--- src/rtl/sq_register_gen.sv ---
// Sequence register: holds {op,qc,r10}, extend/interrupt state, and arbitrates
// prioritised interrupt requests at each load edge. Optional RUPT_VEC output under SQ_RUPT_VEC_EN.
module sq_register_gen #(
   parameter int OPW = 3,
   parameter int QCW = 2,
   parameter int NRUPT = 10,
   parameter logic [OPW+QCW:0] RUPT_CODE = {(OPW+QCW+1){1'b1}}
) (
   input  logic                  SIM_CLK,
   input  logic                  SIM_RST_n,
   input  logic                  GOJAM,
   input  logic                  NISQ,
   input  logic                  T12,
   input  logic [OPW+QCW:0]      WL,
   input  logic                  EXTPLS,
   input  logic                  INKL,
   input  logic                  INHLPLS,
   input  logic                  RELINT,
   input  logic                  RELPLS,
   input  logic                  OVNHRP,
   input  logic                  MNHRPT,
   input  logic [NRUPT-1:0]      RUPT_REQ,
   output logic [NRUPT-1:0]      RUPT_ACK,
   output logic [OPW-1:0]        SQ_OP,
   output logic [QCW-1:0]        SQ_QC,
   output logic                  SQ_R10,
   output logic                  SQEXT,
   output logic                  INHINT,
   output logic                  IIP,
   output logic                  RPTFRC,
   output logic                  NISQL,
`ifdef SQ_RUPT_VEC_EN
   output logic [((NRUPT>1)?$clog2(NRUPT):1)-1:0] RUPT_VEC,
`endif
   output logic [(2**OPW)-1:0]   SQ_DEC,
   output logic [(2**QCW)-1:0]   QC_DEC
);
   localparam int VW = (NRUPT > 1) ? $clog2(NRUPT) : 1;

   typedef struct packed {
      logic [OPW-1:0] op;
      logic [QCW-1:0] qc;
      logic           r10;
   } sq_t;

   sq_t                sq_wl, sq_rupt;
   logic               futext;
   logic               load, grant;
   logic [NRUPT-1:0]   ack_nxt;
   logic [VW-1:0]      idx;

   assign sq_wl   = WL;
   assign sq_rupt = RUPT_CODE;

   // Lowest-index request wins; scanning downward leaves the lowest hit last.
   always_comb begin
      idx     = '0;
      ack_nxt = '0;
      for (int i = NRUPT-1; i >= 0; i--) begin
         if (RUPT_REQ[i]) begin
            idx     = VW'(i);
            ack_nxt = NRUPT'(1) << i;
         end
      end
   end

   always_comb begin
      load  = T12 & (NISQL | NISQ) & ~INKL;
      grant = load & (|RUPT_REQ) & ~IIP & ~INHINT & ~OVNHRP & ~MNHRPT & ~futext & ~SQEXT;
   end

   always_ff @(posedge SIM_CLK or negedge SIM_RST_n) begin
      if (!SIM_RST_n) begin
         SQ_OP    <= '0;
         SQ_QC    <= '0;
         SQ_R10   <= 1'b0;
         SQEXT    <= 1'b0;
         futext   <= 1'b0;
         INHINT   <= 1'b0;
         IIP      <= 1'b0;
         RPTFRC   <= 1'b0;
         NISQL    <= 1'b0;
         RUPT_ACK <= '0;
`ifdef SQ_RUPT_VEC_EN
         RUPT_VEC <= '0;
`endif
      end else if (GOJAM) begin
         SQ_OP    <= '0;
         SQ_QC    <= '0;
         SQ_R10   <= 1'b0;
         SQEXT    <= 1'b0;
         futext   <= 1'b0;
         INHINT   <= 1'b0;
         IIP      <= 1'b0;
         RPTFRC   <= 1'b0;
         NISQL    <= 1'b0;
         RUPT_ACK <= '0;
`ifdef SQ_RUPT_VEC_EN
         RUPT_VEC <= '0;
`endif
      end else begin
         RUPT_ACK <= grant ? ack_nxt : '0;
         if (load)      NISQL <= 1'b0;
         else if (NISQ) NISQL <= 1'b1;

         if (INHLPLS)     INHINT <= 1'b1;
         else if (RELINT) INHINT <= 1'b0;

         if (grant)       IIP <= 1'b1;
         else if (RELPLS) IIP <= 1'b0;

         // An extend pulse on the load edge arms the following load.
         if (EXTPLS)                futext <= 1'b1;
         else if (load && !grant)   futext <= 1'b0;

         if (load) begin
            RPTFRC <= grant;
            if (grant) begin
               {SQ_OP, SQ_QC, SQ_R10} <= sq_rupt;
               SQEXT <= 1'b0;
            end else begin
               {SQ_OP, SQ_QC, SQ_R10} <= sq_wl;
               SQEXT <= futext;
            end
         end
`ifdef SQ_RUPT_VEC_EN
         if (grant) RUPT_VEC <= idx;
`endif
      end
   end

   // Decoders go dark during counter cycles so no instruction pulses fire.
   always_comb begin
      SQ_DEC = '0;
      QC_DEC = '0;
      if (!INKL) begin
         SQ_DEC[SQ_OP] = 1'b1;
         QC_DEC[SQ_QC] = 1'b1;
      end
   end
endmodule
--- config.mk ---
export PLATFORM = asap7
export DESIGN_NAME = sq_register_gen
export DESIGN_NICKNAME = d
export VERILOG_FILES = /design/src/rtl/sq_register_gen.sv
export SDC_FILE = /design/constraint.sdc
export NUM_CORES = 1
export LEC_CHECK = 0
export ABC_AREA = 0
export BUFFER_PORTS_ARGS = -buffer_cell BUFx2_ASAP7_75t_R
export CAP_MARGIN = 40
export CORE_UTILIZATION = 51
export CORNER = BC
export CTS_CLUSTER_SIZE = 8
export DETAILED_ROUTE_END_ITERATION = 10
export PLACE_DENSITY = 0.91
export SYNTH_ARGS = -nofsm -noshare
export SYNTH_HDL_FRONTEND = slang
export SYNTH_SLANG_ARGS = --single-unit
--- constraint.sdc ---
# times in ps, capacitances in fF
create_clock -name SIM_CLK -period 370 [get_ports SIM_CLK]
set_clock_uncertainty 5 [all_clocks]
set_input_delay 37 -clock SIM_CLK [delete_from_list [all_inputs] [get_ports SIM_CLK]]
set_output_delay 37 -clock SIM_CLK [all_outputs]
set_load 0.5 [all_outputs]
==> results of run 1 <==
[worst max path at each step]
stage	start	to	slack, ps	cells past startpoint
floorplan	NISQL	RUPT_ACK[9]	204	5
global placement	GOJAM	RUPT_ACK[3]	186	4
detailed placement	GOJAM	RUPT_ACK[3]	185	4
CTS	SQ_OP[1]	SQ_DEC[3]	176	3
global route	SQ_OP[1]	SQ_DEC[3]	171	3
finish	SQ_OP[1]	SQ_DEC[3]	175	3
[cell families after synthesis]
kind of cell / share of synthesized area
other: 0.00255
flip-flops: 0.487
AO/OA/AOI/OAI: 0.0928
AND/OR/NAND/NOR: 0.309
buffers and inverters: 0.109
[registers in the layout, summed over array words and instances (netlist names)]
name,count
SQEXT,1
SQ_OP,3
RUPT_ACK,10
RPTFRC,1
NISQL,1
SQ_QC,2
futext,1
SQ_R10,1
IIP,1
INHINT,1
[per-stage QoR]
stage,total power (W),hold slack [ps],area [um2],worst slack (ps)
floorplan,0.0000783,15.1,18.1,204
global placement,0.0000939,42.6,23.3,186
detailed placement,0.0000941,42.7,23.3,185
CTS,0.000133,2.26,23.6,176
global route,0.000138,3.54,23.6,171
finish,0.000134,4.71,23.6,175
[repair_timing]
item                                   CTS  global route
gates resized for setup                  0             0
hold buffers                             0             1
endpoints found under the hold margin    0             1
setup endpoints to repair                0             0
[layer usage]
metal	track usage	part of all wire
M2	0.125	0.29
M3	0.144	0.50
M4	0.0357	0.10
M5	0.0400	0.10
M6	0	0
M7	0	0
[layout make-up]
cell class                 instances  area (um2)  area share
clock buffer                       3       0.219     0.00925
clock inverter                     1      0.0729     0.00308
inverter                          33        1.50      0.0635
multi-input combinational         68        6.88       0.291
sequential                        22        8.34       0.353
tap                               42        1.22      0.0518
tie                               22       0.962      0.0407
timing repair buffer              61        4.45       0.188
[layout by cell type, fill, tap and decap left out, types with 5 or more instances in the layout]
| cell | n |
|---|---|
| AND3x1 | 22 |
| AND2x2 | 5 |
| DFFASRHQNx1 | 22 |
| NOR2x1 | 9 |
| OA21x2 | 6 |
| BUFx2 | 64 |
| INVx1 | 31 |
| OR3x1 | 6 |
| TIEHIx1 | 22 |
[Yosys cell counts (3+ instances only)]
library cell,instances
OR3x1,6
AND3x1,22
OA21x2,6
INVx1,31
OA211x2,3
DFFASRHQNx1,22
AO21x1,3
NOR2x1,9
AND2x2,5
OR4x1,3
[power breakdown]
group          switching (W)  internal [W]  total [W]
sequential        0.00000318     0.0000561  0.0000592
combinational      0.0000173     0.0000161  0.0000334
clock              0.0000282     0.0000127  0.0000409
total              0.0000487     0.0000848   0.000134
[worst reg2reg max path: stages, from the launching register on]
cell and delay, ps:
DFFASRHQNx1 52, INVx2 11, OA211x2 34, AND4x2 42, AND4x1 24
==> results.cfg, run 1 <==
[status]
status = completed

[worst_setup_path]
startpoint_type = register
r2r_cells = 4
crit_fanout = 7
rr_startpoint = NISQL
max_stage_delay_ps = 60
path_class = register to output pin
cp.arrival_ps = 153
slowest_stage = DFFASRHQNx1
worst_ep_required_time_ps = 328
path_buf_inv = 2
crit_family = flip-flops
r2r_slack_ps = 189
cp-end-kind = output pin
path_cells = INVx1, AND3x1, BUFx2
r2r_end = RUPT_ACK[3]

[detailed_routing]
wl_per_cell_um = 1.33
vias_per_cell = 5.44
firstDrtPassIters = 2
vias = 1372
m2_length_um = 97
wl_m4_um = 34
route.m3.wl_um = 169
final_antenna_net_count = 0
drt_iter0_drc = 44
wl_um = 335
drc = 0

[global_routing]
grt_use_total = 0.0698
grt_pass1_wl_um = 545
grt_max_degree = 23
grt-ovfl-total = 0
grt_pass1_vias = 1358

[floorplan]
die_h_um = 7.80
die_w_um = 7.80
num_rows = 21
die_area_um2 = 60.8
initial_core_util = 0.528
pin_count = 61
core_um2 = 32.5

[timing]
finalSetupTns_ps = 0
rsz0062_at_grt = no
fmax_ghz = 5.13
hold_viol = 0
worstMarginPinSlew_ps = 80.7
setup_viol = 0
slew_violations = 0
fin_crit_ps = 195
max_slew_margin = 0.748
finalCritPeriodShare = 0.527

[clocking]
cts_made_buffers = 3
clockBufferDepth = 2
cts_tree = done
cts_sinks = 22
postCtsSetupBuffers = 0
clock_latency_ps = 36
clk_pin_slew_ps = 29
cts_root_buf = BUFx2
ctsHtreeMaxLevel = 1

[yosys]
synth_top_area_cell = DFFASRHQNx1
synth_area_leaders = DFFASRHQNx1 (49%), AND3x1 (11%), INVx1 (7.9%)
ys_seq_area_frac = 0.487
syn_avg_cell_area_um2 = 0.135
synth-main-ff-cell = DFFASRHQNx1
synth_top_area_share = 0.487
syn_area_um2 = 17.1
yosysUniqueCellTypes = 23
yosys_warnings = 1
ys_seq_elements = 22
async_flop_share = 1.00
syn_inst = 127

[power_and_ir_drop]
powerDensity_nw_per_um2 = 5650
power.leakage_nw = 11.3
ir_worst_vdd_uv = 3910

[finish]
final_layout_size_suffix_gt1_frac = 0.419
nFillCells = 177
utilization = 0.729
area_growth_pct = 38.0
final_nets = 239
diodes = 0
final_cells = 252

[min_path]
worst_hold_path.num_cells = 2
holdPathEnd = RUPT_ACK[8]
hp-class = input port to register
worstHoldStart = RUPT_REQ[8]

[placement]
post-dp-hpwl_um = 287
gp_congestion = 0.528
portBuffers = 60
dpl.cell_count = 247

[job]
drv_cap = 0
Power figures use the tool's default switching activity.
==> run 2, diff against run 1 <==
--- a/config.mk
+++ b/config.mk
@@ -8,11 +8,11 @@
 export ABC_AREA = 0
 export BUFFER_PORTS_ARGS = -buffer_cell BUFx2_ASAP7_75t_R
 export CAP_MARGIN = 40
-export CORE_UTILIZATION = 51
+export CORE_UTILIZATION = 48
 export CORNER = BC
 export CTS_CLUSTER_SIZE = 8
 export DETAILED_ROUTE_END_ITERATION = 10
-export PLACE_DENSITY = 0.91
+export PLACE_DENSITY = 0.87
 export SYNTH_ARGS = -nofsm -noshare
 export SYNTH_HDL_FRONTEND = slang
 export SYNTH_SLANG_ARGS = --single-unit
==> constraint.sdc (replaced) <==
# times in ps, capacitances in fF
create_clock -name SIM_CLK -period 187 [get_ports SIM_CLK]
set_clock_uncertainty 5 [all_clocks]
set_input_delay 18.7 -clock SIM_CLK [delete_from_list [all_inputs] [get_ports SIM_CLK]]
set_output_delay 18.7 -clock SIM_CLK [all_outputs]
set_load 0.5 [all_outputs]
==> run 2 against run 1 <==
  * Sequential share of layout area is 3.5 points lower
  * Count of clock-buffer cells in the layout stayed put
  * Via count is 17% higher
  * Routed wire length is 27% higher
  * Critical endpoint is now RUPT_ACK[3]
==> results.cfg, run 2 (synthesis gave the netlist of run 1 again) <==
[status]
status = completed

[floorplan]
pin_count = 61
core_um2 = 33.7
die_w_um = 7.97
num_rows = 21
initial_core_util = 0.509
die_area_um2 = 63.6
die_h_um = 7.97

[timing]
finalSetupTns_ps = 0
hold_ws_ps = 0.537
slew_violations = 0
setup_ws_ps = 5.98
hold_viol = 0
setup_viol = 0
finalCritPeriodShare = 0.968
worstMarginPinSlew_ps = 70.6
max_slew_margin = 0.779
fin_crit_ps = 181
rsz0062_at_grt = no
fmax_ghz = 5.52

[placement]
place_ws_ps = 22.5
portBuffers = 60
placed_cell_area_um2 = 23.5
post-dp-hpwl_um = 307
gp_congestion = 0.520
dpl.cell_count = 249

[power_and_ir_drop]
ir_worst_vdd_uv = 4760
combPwrFrac = 0.292
seq_power_share = 0.418
cellInternalPower_w = 0.000178
power.leakage_nw = 13.1
clkPwrFrac = 0.290
p_sw_w = 0.000102
powerDensity_nw_per_um2 = 10700
swShare = 0.364

[job]
drv_cap = 0

[worst_setup_path]
cp-end-kind = register
crit_fanout = 10
max_stage_delay_ps = 54
path_cells = AND5x2, AND4x2, AND4x1, BUFx2
worst_ep_required_time_ps = 206
crit_family = simple AND/OR/NAND/NOR gates
slowest_stage = DFFASRHQNx1
path_buf_inv = 1
path_class = register to register
startpoint_type = register
cp.arrival_ps = 200

[clocking]
clk_pin_slew_ps = 30
clockBufferDepth = 2
ctsHoldBuffers = 34
cts_resized = 0
cts_sinks = 22
postCtsSetupBuffers = 0
cts_made_buffers = 3
cts_tree = done
ctsHtreeMaxLevel = 1
clock_latency_ps = 36
cts_root_buf = BUFx2

[detailed_routing]
firstDrtPassIters = 4
drc = 0
vias_per_cell = 5.61
wl_um = 427
wl_per_cell_um = 1.49
drt_iter0_drc = 16
vias = 1610
final_antenna_net_count = 0

[finish]
layout_commonest_cell = BUFx2
stdcell_area_um2 = 26.2
area_growth_pct = 53.1
final_nets = 274
top_register = RUPT_ACK
reg_top3 = RUPT_ACK: 10 flops, SQ_OP: 3 flops, SQ_QC: 2 flops
final_layout_size_suffix_gt1_frac = 0.502
diodes = 0
final_cells = 287
largest_register_ffs = 10
final_cell_mix = BUFx2 (97), INVx1 (31), DFFASRHQNx1 (22), TIEHIx1 (22), AND3x1 (22)

[global_routing]
grt_pass1_vias = 1642
grt_max_degree = 23
grt_pass1_wl_um = 699
grt_use_total = 0.0887
grt-ovfl-total = 0

[min_path]
hp-class = input port to register
[run 2: cell type report]
cell class              instances  area (um2)
clock inverters                 1      0.0729
fillers                       156        7.45
repair buffers                 96        7.03
tie cells                      22       0.962
inverters                      33        1.50
multi-input cells              68        6.88
clock buffers                   3       0.219
well taps                      42        1.22
flip-flops and latches         22        8.34
[run 2: layer usage]
layer	vias up	wire, um	GRT usage
M1	626	-	-
M2	812	118	0.153
M3	129	222	0.200
M4	43	50	0.0396
M5	0	35	0.0417
M6	0	0	0
M7	-	0	0
[run 2: power groups by stage]
stage,registers (W),clock network (W),logic [W]
finish,0.000117,0.0000814,0.0000819
global route,0.000118,0.0000851,0.0000855
CTS,0.000117,0.0000821,0.0000806
detailed placement,0.000121,0,0.0000672
global placement,0.000120,0,0.0000664
floorplan,0.000120,0,0.0000349
[run 2: tightest hold or removal path, cell delays in order]
cell and delay, ps:
BUFx2 10, BUFx2 15, AND3x1 12
[run 2: final timing paths]
check / startpoint / end / slack [ps] / depth (start not counted)
worst max-delay path: INHINT / RUPT_ACK[3] / 6 / 4
worst min-delay path: RUPT_REQ[2] / RUPT_ACK[2] / 0.5 / 3
worst max register to register: INHINT / RUPT_ACK[3] / 6 / 4
worst min register to register: RPTFRC / RPTFRC / 44 / 2
max in group asynchronous: SIM_RST_n / RUPT_ACK[4] / 155 / 3
min in group asynchronous: SIM_RST_n / SQEXT / 4 / 3
[run 2: stage by stage]
step	power, W	utilization
final	0.000280	0.779
after global routing	0.000288	0.779
after CTS	0.000280	0.779
after detailed placement	0.000188	0.697
after global placement	0.000187	0.697
after floorplan	0.000155	-
==> run 3, diff against run 2 <==
--- a/config.mk
+++ b/config.mk
@@ -8,6 +8,7 @@
 export ABC_AREA = 0
 export BUFFER_PORTS_ARGS = -buffer_cell BUFx2_ASAP7_75t_R
 export CAP_MARGIN = 40
+export CORE_MARGIN = 3
 export CORE_UTILIZATION = 48
 export CORNER = BC
 export CTS_CLUSTER_SIZE = 8
==> run 3 against run 2 <==
  * Critical path depth did not move
  * Sequential share of layout area fell by 0.28 points
  * Die area is 130% higher
  * Sequential power about the same
  * Via count up 2.0%
  * Global-route usage fell by 4.3 points
  * Final cell count up 1.0%
  * Routed wire length grew 30%
  * Design area is 0.89% higher
  * Flip-flop and latch count unchanged
  * Non-clock buffer count up 3
  * Hold slack gained 1.7 ps
  * Critical path type unchanged
  * Critical endpoint unchanged
  * Largest cell class unchanged
  * Largest power group unchanged
==> results.cfg, run 3 (synthesis gave the netlist of run 1 again) <==
[finish]
reg_top3 = RUPT_ACK: 10 flops, SQ_OP: 3 flops, SQ_QC: 2 flops
top_register = RUPT_ACK
final_nets = 277
stdcell_area_um2 = 26.5
final_cells = 290
largest_register_ffs = 10
final_cell_mix = BUFx2 (99), INVx1 (31), DFFASRHQNx1 (22), TIEHIx1 (22), AND3x1 (22)
diodes = 0
final_layout_size_suffix_gt1_frac = 0.508
area_growth_pct = 54.5
layout_commonest_cell = BUFx2

[worst_setup_path]
cp.arrival_ps = 205
path_class = register to register
cp-end-kind = register
r2r_slack_ps = 3
worst_ep_required_time_ps = 209
crit_fanout = 10
startpoint_type = register

[clocking]
clock_latency_ps = 36
cts_made_buffers = 3
cts_tree = done
cts_sinks = 22
clk_pin_slew_ps = 30
cts_resized = 0
clockBufferDepth = 2
cts_root_buf = BUFx2
ctsHtreeMaxLevel = 1

[timing]
fmax_ghz = 5.44
setup_viol = 0
hold_ws_ps = 2.19
slew_violations = 0
finalSetupTns_ps = 0
fin_crit_ps = 184
max_slew_margin = 0.787
hold_viol = 0
worstMarginPinSlew_ps = 68.2
rsz0062_at_grt = no
finalCritPeriodShare = 0.983

[placement]
portBuffers = 60
placed_cell_area_um2 = 23.5
post-dp-hpwl_um = 441
dpl.cell_count = 249
gp_congestion = 0.508

[floorplan]
pin_count = 61
die_w_um = 12.0
initial_core_util = 0.509
die_area_um2 = 143
core_um2 = 33.7
num_rows = 21
die_h_um = 12.0

[global_routing]
grt_use_total = 0.0455
grt-ovfl-total = 0
grt_pass1_vias = 1615
grt_pass1_wl_um = 837
grt_max_degree = 23

[min_path]
hp-class = input port to register

[detailed_routing]
wl_um = 555
wl_per_cell_um = 1.91
drt_iter0_drc = 16
drc = 0
firstDrtPassIters = 4
vias_per_cell = 5.66
vias = 1642
final_antenna_net_count = 0

[power_and_ir_drop]
power.leakage_nw = 13.2
powerDensity_nw_per_um2 = 10700
ir_worst_vdd_uv = 3760

[job]
drv_cap = 0

[status]
status = completed
run 3: path summary, 6_finish.rpt:
kind,cells past startpoint,startpoint,endpoint
max,4,INHINT,RUPT_ACK[3]
min,3,WL[4],SQ_OP[1]
max reg2reg,4,INHINT,RUPT_ACK[3]
min reg2reg,2,RPTFRC,RPTFRC
max in group asynchronous,3,SIM_RST_n,RPTFRC
min in group asynchronous,3,SIM_RST_n,RUPT_ACK[8]
run 3: critical path: stages (launching register included):
cell,delay (ps)
DFFASRHQNx1,54
AND5x2,35
AND4x2,39
AND4x1,26
BUFx2,14
run 3: layout make-up:
type	count	area, um2
sequential	22	8.34
inverter	33	1.50
tap	42	1.22
multi-input combinational	68	6.88
timing repair buffer	99	7.26
clock inverter	1	0.0729
clock buffer	3	0.219
tie	22	0.962
fill	152	7.22
run 3: report_power, final:
group	total [W]	switching, W	internal (W)
Combinational	0.0000839	0.0000401	0.0000439
Clock	0.0000823	0.0000572	0.0000251
Sequential	0.000117	0.00000618	0.000111
Total	0.000283	0.000103	0.000180
run 3: per-stage QoR:
step | total power (W) | setup slack [ps] | utilization
after global routing | 0.000294 | 0.380 | 0.786
after global placement | 0.000187 | 25.7 | 0.697
after CTS | 0.000283 | 7.75 | 0.781
after detailed placement | 0.000189 | 22.2 | 0.697
final | 0.000283 | 3.27 | 0.786
after floorplan | 0.000155 | 21.4 | -
run 3: repair_timing:
| item | CTS | global route |
|---|---|---|
| endpoints found under the hold margin | 38 | 1 |
| hold buffers | 35 | 1 |
| endpoints found under the setup margin | 0 | 1 |
| setup buffers | 0 | 1 |
run 3: per-layer routing:
metal	GRT usage	wire [um]	up-vias
M4	0.0336	81	40
M7	0	0	-
M6	0	0	0
M1	-	-	632
M3	0.0954	275	114
M2	0.0667	141	856
M5	0.0281	57	0
